<file path="config.mk">
export PLATFORM = ihp-sg13g2
export DESIGN_NAME = fpu_op_dispatch
export DESIGN_NICKNAME = d
export VERILOG_FILES = /design/src/rtl/fpu_dispatch_pkg.sv /design/src/rtl/fpu_op_decode.sv /design/src/rtl/fpu_op_dispatch.sv
export SDC_FILE = /design/constraint.sdc
export NUM_CORES = 1
export LEC_CHECK = 0
export BUFFER_PORTS_ARGS = -buffer_cell sg13g2_buf_1
export CORE_MARGIN = 20
export CORE_UTILIZATION = 51
export CTS_BUF_LIST = sg13g2_buf_16
export CTS_CLUSTER_DIAMETER = 80
export CTS_CLUSTER_SIZE = 8
export DETAILED_ROUTE_END_ITERATION = 12
export HOLD_SLACK_MARGIN = 0.08
export PLACE_DENSITY = 0.89
export SKIP_LAST_GASP = 1
export SLEW_MARGIN = 20
export SYNTH_ARGS = -nofsm -noshare
export SYNTH_HDL_FRONTEND = slang
export SYNTH_HIERARCHICAL = 1
export SYNTH_SLANG_ARGS = --single-unit
export TNS_END_PERCENT = 10
</file>
<file path="constraint.sdc">
create_clock -name clk -period 1.75 [get_ports clk]
set_input_delay 0 -clock clk [delete_from_list [all_inputs] [get_ports clk]]
set_output_delay 0 -clock clk [all_outputs]
set_load 0.02 [all_outputs]
</file>
<file path="src/rtl/fpu_dispatch_pkg.sv">
// Shared encodings for the FPU issue path: op codes, execution unit indices and dispatcher states.
// Optional abort of a stalled unit is enabled by defining FPU_DISPATCH_TIMEOUT_EN.
package fpu_dispatch_pkg;

    localparam logic [3:0] OP_ADD      = 4'd0;
    localparam logic [3:0] OP_SUB      = 4'd1;
    localparam logic [3:0] OP_MUL      = 4'd2;
    localparam logic [3:0] OP_DIV      = 4'd3;
    localparam logic [3:0] OP_FEQ      = 4'd4;
    localparam logic [3:0] OP_FLT      = 4'd5;
    localparam logic [3:0] OP_FLE      = 4'd6;
    localparam logic [3:0] OP_CVT_W_S  = 4'd7;
    localparam logic [3:0] OP_CVT_WU_S = 4'd8;
    localparam logic [3:0] OP_CVT_S_W  = 4'd9;
    localparam logic [3:0] OP_CVT_S_WU = 4'd10;
    localparam logic [3:0] OP_SGNJ     = 4'd11;
    localparam logic [3:0] OP_SGNJN    = 4'd12;
    localparam logic [3:0] OP_SGNJX    = 4'd13;

    localparam logic [2:0] U_ADDSUB = 3'd0;
    localparam logic [2:0] U_MUL    = 3'd1;
    localparam logic [2:0] U_DIV    = 3'd2;
    localparam logic [2:0] U_CMP    = 3'd3;
    localparam logic [2:0] U_CVT    = 3'd4;
    localparam logic [2:0] U_SGNJ   = 3'd5;

    typedef enum logic [1:0] {IDLE, ISSUE, WAIT, HOLD} state_t;

endpackage

</file>
<file path="src/rtl/fpu_op_decode.sv">
// Maps an FPU_Control op code onto the execution unit that implements it.
// Codes 14 and 15 have no unit and are flagged illegal.
module fpu_op_decode
    import fpu_dispatch_pkg::*;
(
    input  logic [3:0] fpu_control,
    output logic [2:0] unit,
    output logic       illegal
);

    always_comb begin
        unit    = U_ADDSUB;
        illegal = 1'b0;
        case (fpu_control)
            OP_ADD, OP_SUB:                                     unit = U_ADDSUB;
            OP_MUL:                                             unit = U_MUL;
            OP_DIV:                                             unit = U_DIV;
            OP_FEQ, OP_FLT, OP_FLE:                             unit = U_CMP;
            OP_CVT_W_S, OP_CVT_WU_S, OP_CVT_S_W, OP_CVT_S_WU:   unit = U_CVT;
            OP_SGNJ, OP_SGNJN, OP_SGNJX:                        unit = U_SGNJ;
            default:                                            illegal = 1'b1;
        endcase
    end

endmodule

</file>
<file path="src/rtl/fpu_op_dispatch.sv">
// Issues one FP op at a time to its execution unit, waits for done and holds the result for writeback.
// Define FPU_DISPATCH_TIMEOUT_EN to abort a WAIT that exceeds TIMEOUT_CYC cycles.
module fpu_op_dispatch
    import fpu_dispatch_pkg::*;
#(
    parameter int DATA_W      = 32,
    parameter int NUM_UNITS   = 6,
    parameter int TIMEOUT_CYC = 64
) (
    input  logic                        clk,
    input  logic                        rst_n,
    input  logic                        op_valid,
    output logic                        op_ready,
    input  logic [3:0]                  FPU_Control,
    input  logic [DATA_W-1:0]           rs1_data,
    input  logic [DATA_W-1:0]           rs2_data,
    output logic [NUM_UNITS-1:0]        unit_start,
    output logic [DATA_W-1:0]           unit_a,
    output logic [DATA_W-1:0]           unit_b,
    output logic [3:0]                  unit_ctrl,
    input  logic [NUM_UNITS-1:0]        unit_done,
    input  logic [NUM_UNITS*DATA_W-1:0] unit_result,
    output logic                        res_valid,
    input  logic                        res_ready,
    output logic [DATA_W-1:0]           res_data,
    output logic                        res_illegal,
    output logic                        res_timeout
);

    state_t            state;
    logic [2:0]        sel;
    logic [2:0]        dec_unit;
    logic              dec_illegal;
    logic              sel_done;
    logic [DATA_W-1:0] sel_result;
    logic              timeout_hit;

    fpu_op_decode u_decode (
        .fpu_control (FPU_Control),
        .unit        (dec_unit),
        .illegal     (dec_illegal)
    );

    // Only the selected unit is listened to; done from any other unit is ignored.
    assign sel_done   = unit_done[sel];
    assign sel_result = unit_result[sel*DATA_W +: DATA_W];

`ifdef FPU_DISPATCH_TIMEOUT_EN
    localparam int CNT_W = $clog2(TIMEOUT_CYC + 1);
    logic [CNT_W-1:0] wait_cnt;

    assign timeout_hit = (state == WAIT) && !sel_done && (wait_cnt == CNT_W'(TIMEOUT_CYC - 1));

    always_ff @(posedge clk or negedge rst_n) begin
        if (!rst_n) begin
            wait_cnt    <= '0;
            res_timeout <= 1'b0;
        end else begin
            if (state == IDLE && op_valid)
                wait_cnt <= '0;
            else if (state == WAIT)
                wait_cnt <= wait_cnt + 1'b1;
            if (timeout_hit)
                res_timeout <= 1'b1;
            else if (state == HOLD && res_ready)
                res_timeout <= 1'b0;
        end
    end
`else
    assign timeout_hit = 1'b0;
    assign res_timeout = 1'b0;
`endif

    always_ff @(posedge clk or negedge rst_n) begin
        if (!rst_n) begin
            state       <= IDLE;
            sel         <= '0;
            op_ready    <= 1'b1;
            unit_start  <= '0;
            unit_a      <= '0;
            unit_b      <= '0;
            unit_ctrl   <= '0;
            res_valid   <= 1'b0;
            res_data    <= '0;
            res_illegal <= 1'b0;
        end else begin
            case (state)
                IDLE: begin
                    if (op_valid) begin
                        op_ready  <= 1'b0;
                        unit_a    <= rs1_data;
                        unit_b    <= rs2_data;
                        unit_ctrl <= FPU_Control;
                        sel       <= dec_unit;
                        if (dec_illegal) begin
                            res_illegal <= 1'b1;
                            res_data    <= '0;
                            res_valid   <= 1'b1;
                            state       <= HOLD;
                        end else begin
                            unit_start <= NUM_UNITS'(1) << dec_unit;
                            state      <= ISSUE;
                        end
                    end
                end
                ISSUE: begin
                    unit_start <= '0;
                    if (sel_done) begin
                        res_data  <= sel_result;
                        res_valid <= 1'b1;
                        state     <= HOLD;
                    end else begin
                        state <= WAIT;
                    end
                end
                WAIT: begin
                    if (sel_done) begin
                        res_data  <= sel_result;
                        res_valid <= 1'b1;
                        state     <= HOLD;
                    end else if (timeout_hit) begin
                        res_data  <= '0;
                        res_valid <= 1'b1;
                        state     <= HOLD;
                    end
                end
                HOLD: begin
                    // Returning to IDLE takes the whole cycle, so no op is accepted on the release edge.
                    if (res_ready) begin
                        res_valid   <= 1'b0;
                        res_illegal <= 1'b0;
                        op_ready    <= 1'b1;
                        state       <= IDLE;
                    end
                end
                default: state <= IDLE;
            endcase
        end
    end

endmodule

</file>
Word level (Yosys, flattened, before mapping)
Cells that the tools add are included.

storage, ports and cells
  flip-flop bits (word level) = 114
  input port bits = 270

operators by class
  order comparisons = 1
  eq/ne operators = 22
  shifts and indexed selects = 2
  multiplexer cells = 25
  reductions and logical operators = 17

operators with widths
  kind                 count
  $shiftx 192x9->32    1
  $mux 32              3
  $pmux 32 s2          1
  $eq 4x4->1 const B   6
  $eq 4x3->1 const B   4
  $pmux 3 s5           1
  $reduce_or 14->1     1
  $mux 6               2
  $pmux 6 s2           1
  $reduce_and 4->1     3
  $ne 2x2->1 const B   5
  $reduce_and 3->1     3
  $eq 4x2->1 const B   2
  $mux 1               8
  $mux 2               4
  $pmux 2 s4           1
  $reduce_or 3->1      2
  $shl 1x3->6 const A  1
  $eq 2x2->1 const B   2
  $eq 4x1->1 const B   1
  $logic_not 4->1      1
  $lt 3x4->1 const B   1
  $pmux 1 s2           2
  $reduce_bool 2->1    2
  other kinds (9)      9

Logic depth before layout (Yosys ltp)
Gate-level depths: netlist (run 1).

  word-level depth = 7
  mapped depth = 9

By module
The synthesis (run 1) kept the hierarchy.

by module, submodules not included
  module           times used  cells an instance  area an instance (um^2)  sequential area each (um^2)
  fpu_op_dispatch  1           622                11,228.1                 5,584.7
  fpu_op_decode    1           11                 114.3                    0.0

Worst setup path after synthesis (run 1)
OpenSTA, ideal clock, no wires.

  path type = flip-flop to flip-flop
  start point = register sel[1]
  end point = register res_data[21]
  data arrival time = 0.983 ns
  required time = 1.624 ns
  setup slack = 0.641 ns
  stages on the path, launching flop included = 8
  path buffers = 2
  period minus slack after synthesis = 1.109 ns
  cell sequence = dfrbpq_1 > buf_16 > mux2_1 > nand3_1 > a21oi_2 > buf_8 > nand3_1 > a21oi_1

on the way
  longest elaborated chain between the ends = 4
  elaborated cells on any way between the ends = 7

RTL lines
  what                                                                       line                    RTL
  start, declared                                                            fpu_op_dispatch.sv:31   logic [2:0] sel;
  start signal, assigned                                                     fpu_op_dispatch.sv:94   sel <= dec_unit;
  parallel branches: the longest is 4 deep, another holds $shiftx 192x9->32  -
  end signal, assigned                                                       fpu_op_dispatch.sv:109  res_data <= sel_result;
  end signal, assigned                                                       fpu_op_dispatch.sv:118  res_data <= sel_result;
  end, declared                                                              fpu_op_dispatch.sv:25   output logic [DATA_W-1:0] res_data,

Several ways; the timed one is not identified. The select of a mux whose other input is x is not followed.
A chain may end at the register's enable or synchronous reset.

Worst setup path after layout (run 1)
  start point = register sel[1]
  end point = register res_data[27]

Same word-level chain as after synthesis.

==> metrics.yaml, run 1 <==
detailed_routing:
  firstDrtPassIters: 5
  dr_wl_metal3_um: 17990
  drt-metal2-wl_um: 25730
  wl_um: 52050
  final_antenna_net_count: 0
  viasPerCell: 6.891
  vias: 8738
  drt-initial-drc-count: 1217
  drc: 0
  routedWlPerCell_um: 41.04
  wl_metal4_um: 8170
pwr:
  pwr_density_cell_nw_per_um2: 902.2
  pwr-share-clk: 0.324
  cell_internal_pwr_mw: 11.63
  p_sw_mw: 5.546
  ir_drop_v: 0.009737
  leakagePower_nw: 377.3
  netSwitchingFraction: 0.3229
  combPwrFrac: 0.342
  pwr-share-seq: 0.335
cts:
  path_clk_slew_ns: 0.02
  cts_root_buf: "buf_16"
  cts_setup_buffers: 0
  cts.sinks: 114
  h-tree-depth: 5
  cts_buffers: 49
  clk_path_buf_depth: 3
  cts_tree: "built"
  clock_latency_ns: 0.28
floorplan:
  die_y_um: 189.1
  rows: 38
  num_tap_cells: 0
  io_pins: 380
  start_util: 0.5307
  die_area_um2: 35770
  core_area_um2: 21370
  die_x_um: 189.1
yosys:
  synth_compound_area_frac: 0.1491
  synth_cells: 633
  ys.warnings.count: 4
  synth_mux_area_frac: 0.1745
  synth_comb_area_leader: "multiplexers"
  synth_cell_types: 29
  syn_nets: 903
  syn_area_per_cell_um2: 17.92
  synth_xor_area_frac: 0.001280
  synth-simple-area-share: 0.1249
  syn_area_um2: 11340
  yosysSeqAreaShare: 0.4924
  synth-seq-cells: 114
cells_and_area:
  areaGrowthSynthToFinish_pct: 67.85
  drive_above_1_share: 0.05757
  finalNonFillerCells: 1268
  fillCellCount: 563
  final_common_cell: "buf_1"
  antenna_cells: 0
  fin_nets: 1526
  ff_latch_area_um2: 5587
  mostFrequentLayoutCells: "buf_1 (459), dlygate4sd3_1 (149), dfrbpq_1 (113)"
  multi_input_area_um2: 5104
worst_setup_path:
  cp-start-kind: "register"
  worstSetupPathType: "reg2reg"
  crit_path_max_fanout: 7
  r2r-start: "sel[1]"
  crit_start: "sel[1]"
  crit_family: "buffers and inverters"
  crit_path_frequent_cell: "a21oi_1"
  critPathRequiredTime_ns: 1.89
  cp_slowest_cell: "dlygate4sd3_1"
  slowest_delay_ns: 0.42
  arrival_ns: 1.86
  critPathBufInv: 4
  crit_chain: "buf_4 -> nor2b_1 -> buf_8 -> buf_2 -> a21oi_1 -> o21ai_1 -> dlygate4sd3_1 -> nand3_1 -> a21oi_1"
  cp-end-kind: "register"
timing:
  setup_tns_ns: 0
  slew_viol_final: 0
  drv_fanout: 1
  finalHoldViolCount: 0
  rsz0062_at_grt: "true"
  slew_headroom: 0.8240
  max_freq_ghz: 0.5839
  setup_viol_count_final: 0
  worstMarginPinSlew_ns: 0.4413
  period_needed_ns: 1.713
  fin_crit_sh: 0.9787
  finClkSkew_ns: 0.007852
  holdWs_ns: 0.1087
grt:
  grt_pass1_vias: 8293
  grt_overflow: 0
  grt_pass1_wl_um: 73540
  grt_max_degree: 17
  grt_antenna_before_repair: 0
  grtUsageTotal: 0.1892
place:
  gp_congestion: 0.6202
  port_buffers: 378
  hpwl_um: 28940
  post-place-cells: 1056
hold_path:
  hold_class: "in2reg"
  holdCritStartpoint: "unit_result[70]"
run_status:
  status: "finished, violations left"
  violations: "fanout limit"
job:
  maxCapViolCount: 0
==> path summary, 6_finish.rpt <==
| check | cells after the start | endpoint | slack (ns) |
|---|---|---|---|
| worst max-delay path | 9 | res_data[27] | 0.04 |
| worst min-delay path | 5 | res_data[6] | 0.11 |
| worst max register to register | 9 | res_data[27] | 0.04 |
| worst min register to register | 2 | res_data[7] | 0.30 |
| max in group asynchronous | 4 | unit_b[22] | 0.67 |
| min in group asynchronous | 2 | res_data[25] | 0.48 |
==> kinds of logic (layout without fill, tap and decap cells) <==
family	after synthesis	count (layout)
xor gates and xnor gates	1	1
buffers and inverters	62	697
AOI/OAI and AO/OA	178	178
other	1	1
muxes	108	108
DFF	114	114
and+or+nand+nor	169	169
==> state kept, by name (all words and copies together), names as in the netlist <==
| register | count |
|---|---|
| res_data | 32 |
| unit_a | 32 |
| unit_b | 32 |
| unit_start | 6 |
| unit_ctrl | 4 |
| sel | 3 |
| state | 2 |
| op_ready | 1 |
| res_illegal | 1 |
| res_valid | 1 |
==> layout make-up <==
type	count	area share
Clock buffer	49	0.1167
Clock inverter	14	0.004002
Inverter	6	0.001811
Multi-Input combinational cell	456	0.2681
Sequential cell	114	0.2934
Tie cell	1	0.0003812
Timing Repair Buffer	628	0.3156
==> metal layers <==
layer	track usage	part of all wire
Metal2	0.5149	0.49
Metal3	0.2266	0.35
Metal4	0.05619	0.16
Metal5	0.0007768	0.0030
==> tightest hold or removal path, stage by stage <==
cell and delay [ns]:
buf_1 0.06, a21oi_1 0.08, o21ai_1 0.09, nand3_1 0.07
a21oi_1 0.05
==> timing repair <==
item                       CTS  global route
setup endpoints to repair    0            13
hold endpoints to repair   103             0
hold buffers               149             0
gates resized for setup      0             8
==> cells in the mapped netlist <==
cell type  count  share of area
a21o_1         1         0.0011
o21ai_1       39          0.031
tielo          1        0.00064
and2_1        33          0.026
or2_1          2         0.0016
nand3_1       36          0.029
inv_2          1        0.00064
a21oi_1      103          0.082
a22oi_1       32          0.031
mux4_1         1         0.0034
nand2b_1       8         0.0064
buf_4          1         0.0013
buf_16         1         0.0040
a221oi_1       2         0.0026
nand3b_1       4         0.0045
nor3_1         1        0.00080
inv_1          5         0.0024
mux2_1       107           0.17
and3_1         1         0.0011
buf_1         21          0.013
xor2_1         1         0.0013
a21oi_2        1         0.0013
nor2b_1        5         0.0040
nor2_1        10         0.0064
nand2_1       68          0.044
buf_8          7          0.015
buf_2         26          0.021
nor3_2         1         0.0014
dfrbpq_1     114           0.49
==> power by group through the flow <==
stage | sequential [mW] | combinational (mW) | clock [mW]
final | 5.75 | 5.87 | 5.56
after global routing | 5.82 | 6.21 | 5.67
after CTS | 5.66 | 5.43 | 5.44
after detailed placement | 5.63 | 4.94 | 0
after global placement | 5.58 | 4.85 | 0
after floorplan | 6.15 | 2.87 | 0
==> per-stage QoR <==
| step | utilization | worst slack, ns | total power [mW] | area, µm² |
|---|---|---|---|---|
| detailed placement | 0.6686 | 0.2558 | 10.58 | 14290 |
| global route | 0.8908 | -0.04911 | 17.71 | 19040 |
| floorplan | - | 0.6406 | 9.023 | 11340 |
| CTS | 0.8900 | 0.06990 | 16.52 | 19020 |
| finish | 0.8908 | 0.03735 | 17.18 | 19040 |
| global placement | 0.6686 | 0.3677 | 10.43 | 14290 |
No activity file was read; power rests on OpenSTA's default activity.
==> run 2, diff against run 1 <==
--- a/config.mk
+++ b/config.mk
@@ -7,13 +7,13 @@
 export LEC_CHECK = 0
 export BUFFER_PORTS_ARGS = -buffer_cell sg13g2_buf_1
 export CORE_MARGIN = 20
-export CORE_UTILIZATION = 51
+export CORE_UTILIZATION = 42
 export CTS_BUF_LIST = sg13g2_buf_16
 export CTS_CLUSTER_DIAMETER = 80
 export CTS_CLUSTER_SIZE = 8
 export DETAILED_ROUTE_END_ITERATION = 12
 export HOLD_SLACK_MARGIN = 0.08
-export PLACE_DENSITY = 0.89
+export PLACE_DENSITY = 0.78
 export SKIP_LAST_GASP = 1
 export SLEW_MARGIN = 20
 export SYNTH_ARGS = -nofsm -noshare
==> constraint.sdc (replaced) <==
create_clock -name clk -period 1.4 [get_ports clk]
set_input_delay 0 -clock clk [delete_from_list [all_inputs] [get_ports clk]]
set_output_delay 0 -clock clk [all_outputs]
set_load 0.02 [all_outputs]
==> metrics.yaml, run 2 (same netlist as run 1, synthesis figures left out) <==
grt:
  grt_pass1_vias: 7869  # -5.1%
  grtUsageTotal: 0.1442  # -0.04502
  grt_antenna_before_repair: 0  # unchanged
  grt_overflow: 0  # unchanged
  grt_pass1_wl_um: 66210  # -10%
  grt_max_degree: 17  # unchanged
detailed_routing:
  viasPerCell: 6.284  # -8.8%
  dr.max_layer_used: "Metal5"
  drt-initial-drc-count: 607  # -50%
  wl_um: 46590  # -10%
  vias: 8138  # -6.9%
  drc: 0  # unchanged
  firstDrtPassIters: 5  # unchanged
  routedWlPerCell_um: 35.98  # -12%
  wl_metal4_um: 4245  # -48%
  final_antenna_net_count: 0  # unchanged
  drt-metal2-wl_um: 25200  # -2.1%
  dr_wl_metal3_um: 17130  # -4.8%
timing:
  setup_viol_count_final: 0  # unchanged
  finalHoldViolCount: 0  # unchanged
  rsz0062_at_grt: "true"
  worstMarginPinSlew_ns: 0.5240  # +0.08268 ns
  max_freq_ghz: 0.7350
  setup_tns_ns: 0  # unchanged
  slew_headroom: 0.7910  # -0.03297
  drv_fanout: 1  # unchanged
  finClkSkew_ns: 0.009786  # +0.001934 ns
  fin_crit_sh: 0.9718
  period_needed_ns: 1.361
  slew_viol_final: 0  # unchanged
worst_setup_path:
  critPathBufInv: 4  # unchanged
  cp_slowest_cell: "dlygate4sd3_1"
  arrival_ns: 1.51  # -0.35 ns
  cp-start-kind: "input port"
  cp-end-kind: "register"
  critPathRequiredTime_ns: 1.55  # -0.34 ns
  slowest_delay_ns: 0.35  # -0.07 ns
  worstSetupPathType: "in2reg"
  crit_path_max_fanout: 8  # +1
  crit_chain: "dlygate4sd3_1 -> buf_1 -> and3_1 -> and2_1 -> o21ai_1 -> a21oi_2 -> buf_8 -> buf_1 -> nand3_1 -> a21oi_1"
  crit_path_frequent_cell: "buf_1"
  crit_family: "buffers and inverters"
hold_path:
  hold_class: "in2reg"
cells_and_area:
  antenna_cells: 0  # unchanged
  multi_input_area_um2: 5104  # unchanged
  mostFrequentLayoutCells: "buf_1 (479), dlygate4sd3_1 (154), dfrbpq_1 (112)"
  final_area_um2: 19320  # +1.5%
  final_common_cell: "buf_1"
  fillCellCount: 1012  # +80%
  fin_nets: 1553  # +1.8%
  largestRegisters: "res_data (32), unit_a (32), unit_b (32)"
  finalNonFillerCells: 1295  # +2.1%
  areaGrowthSynthToFinish_pct: 70.33
  drive_above_1_share: 0.05869  # +0.001116
  ff_latch_area_um2: 5588  # about the same
floorplan:
  io_pins: 380  # unchanged
  core_area_um2: 26060  # +22%
  die_x_um: 204.3  # +8.0%
  die_area_um2: 41760  # +17%
  die_y_um: 204.3  # +8.0%
  start_util: 0.4353  # -0.09548
  num_tap_cells: 0  # unchanged
  rows: 42  # +11%
pwr:
  ir_drop_v: 0.01367  # +40%
  pwr_density_cell_nw_per_um2: 1085  # +20%
  total_power_mw: 20.96  # +22%
  leakagePower_nw: 634.8  # +68%
place:
  hpwl_um: 29580  # +2.2%
  post-place-cells: 1071  # +1.4%
  gp_congestion: 0.6136  # -1.1%
  port_buffers: 378  # unchanged
  placed_area_um2: 14440  # +1.1%
cts:
  clock_latency_ns: 0.29  # about the same
  clk_path_buf_depth: 3  # unchanged
  path_clk_slew_ns: 0.02  # about the same
  cts_root_buf: "buf_16"
  cts.sinks: 114  # unchanged
  cts_tree: "built"
  cts_buffers: 49  # unchanged
  h-tree-depth: 5  # unchanged
run_status:
  status: "finished, violations left"
  violations: "fanout limit"
job:
  maxCapViolCount: 0  # unchanged
==> run 2: changes by cell type in the layout (fill, tap and decap cells not counted), moves of 2 or more <==
cell and delta:
dlygate4sd3_1 +5, buf_1 +20, buf_4 +3, buf_2 -2
==> run 2: stage by stage <==
stage                     hold slack [ns]  utilization  worst slack (ns)
final                             0.08799       0.7414           0.03949
after floorplan                   0.09701            -            0.2906
after global placement             0.1894       0.5542            0.1155
after detailed placement           0.1917       0.5542           0.07537
after global routing              0.09085       0.7414          -0.02619
after CTS                         0.08013       0.7389           0.01931
==> run 2: final cells by class <==
type | count | share of cell area
inverter | 6 | 0.001972
sequential | 114 | 0.2892
clock buffer | 49 | 0.1150
tie | 1 | 0.0003756
multi-input combinational | 456 | 0.2642
timing repair buffer | 655 | 0.3253
clock inverter | 14 | 0.003944
==> run 2: path summary, 6_finish.rpt <==
kind	slack, ns	start	endpoint	cells after the start
worst max register to register	0.06	state[0]	unit_a[4]	5
worst min-delay path	0.09	unit_result[115]	res_data[19]	5
max in group asynchronous	0.78	rst_n	res_data[14]	3
min in group asynchronous	0.14	rst_n	unit_b[15]	1
worst max-delay path	0.04	FPU_Control[2]	res_data[10]	10
worst min register to register	0.29	res_data[11]	res_data[11]	2
==> run 2: timing repair <==
item / 4_1_cts / 5_1_grt
resized for setup: 0 / 4
setup buffers: 0 / 8
hold endpoints to repair: 104 / 0
endpoints found under the setup margin: 0 / 28
hold buffers: 154 / 0
==> run 2: where the power goes <==
part	switching [mW]	internal [mW]	total, mW
clock network	1.76	5.09	6.85
registers	0.620	6.51	7.13
logic	4.02	2.95	6.98
total	6.40	14.6	21.0
==> run 2: metal layers <==
layer,GRT usage,vias up
Metal5,0,-
Metal2,0.3999,3941
Metal4,0.02092,6
Metal1,-,3665
Metal3,0.1837,526
==> run 2: worst reg2reg max path: cells and delay by family (launching register included) <==
family,cells,stage delay [ns]
AND/OR/NAND/NOR,2,0.35
multiplexers,1,0.25
buffers and inverters,2,0.43
flip-flops,1,0.19
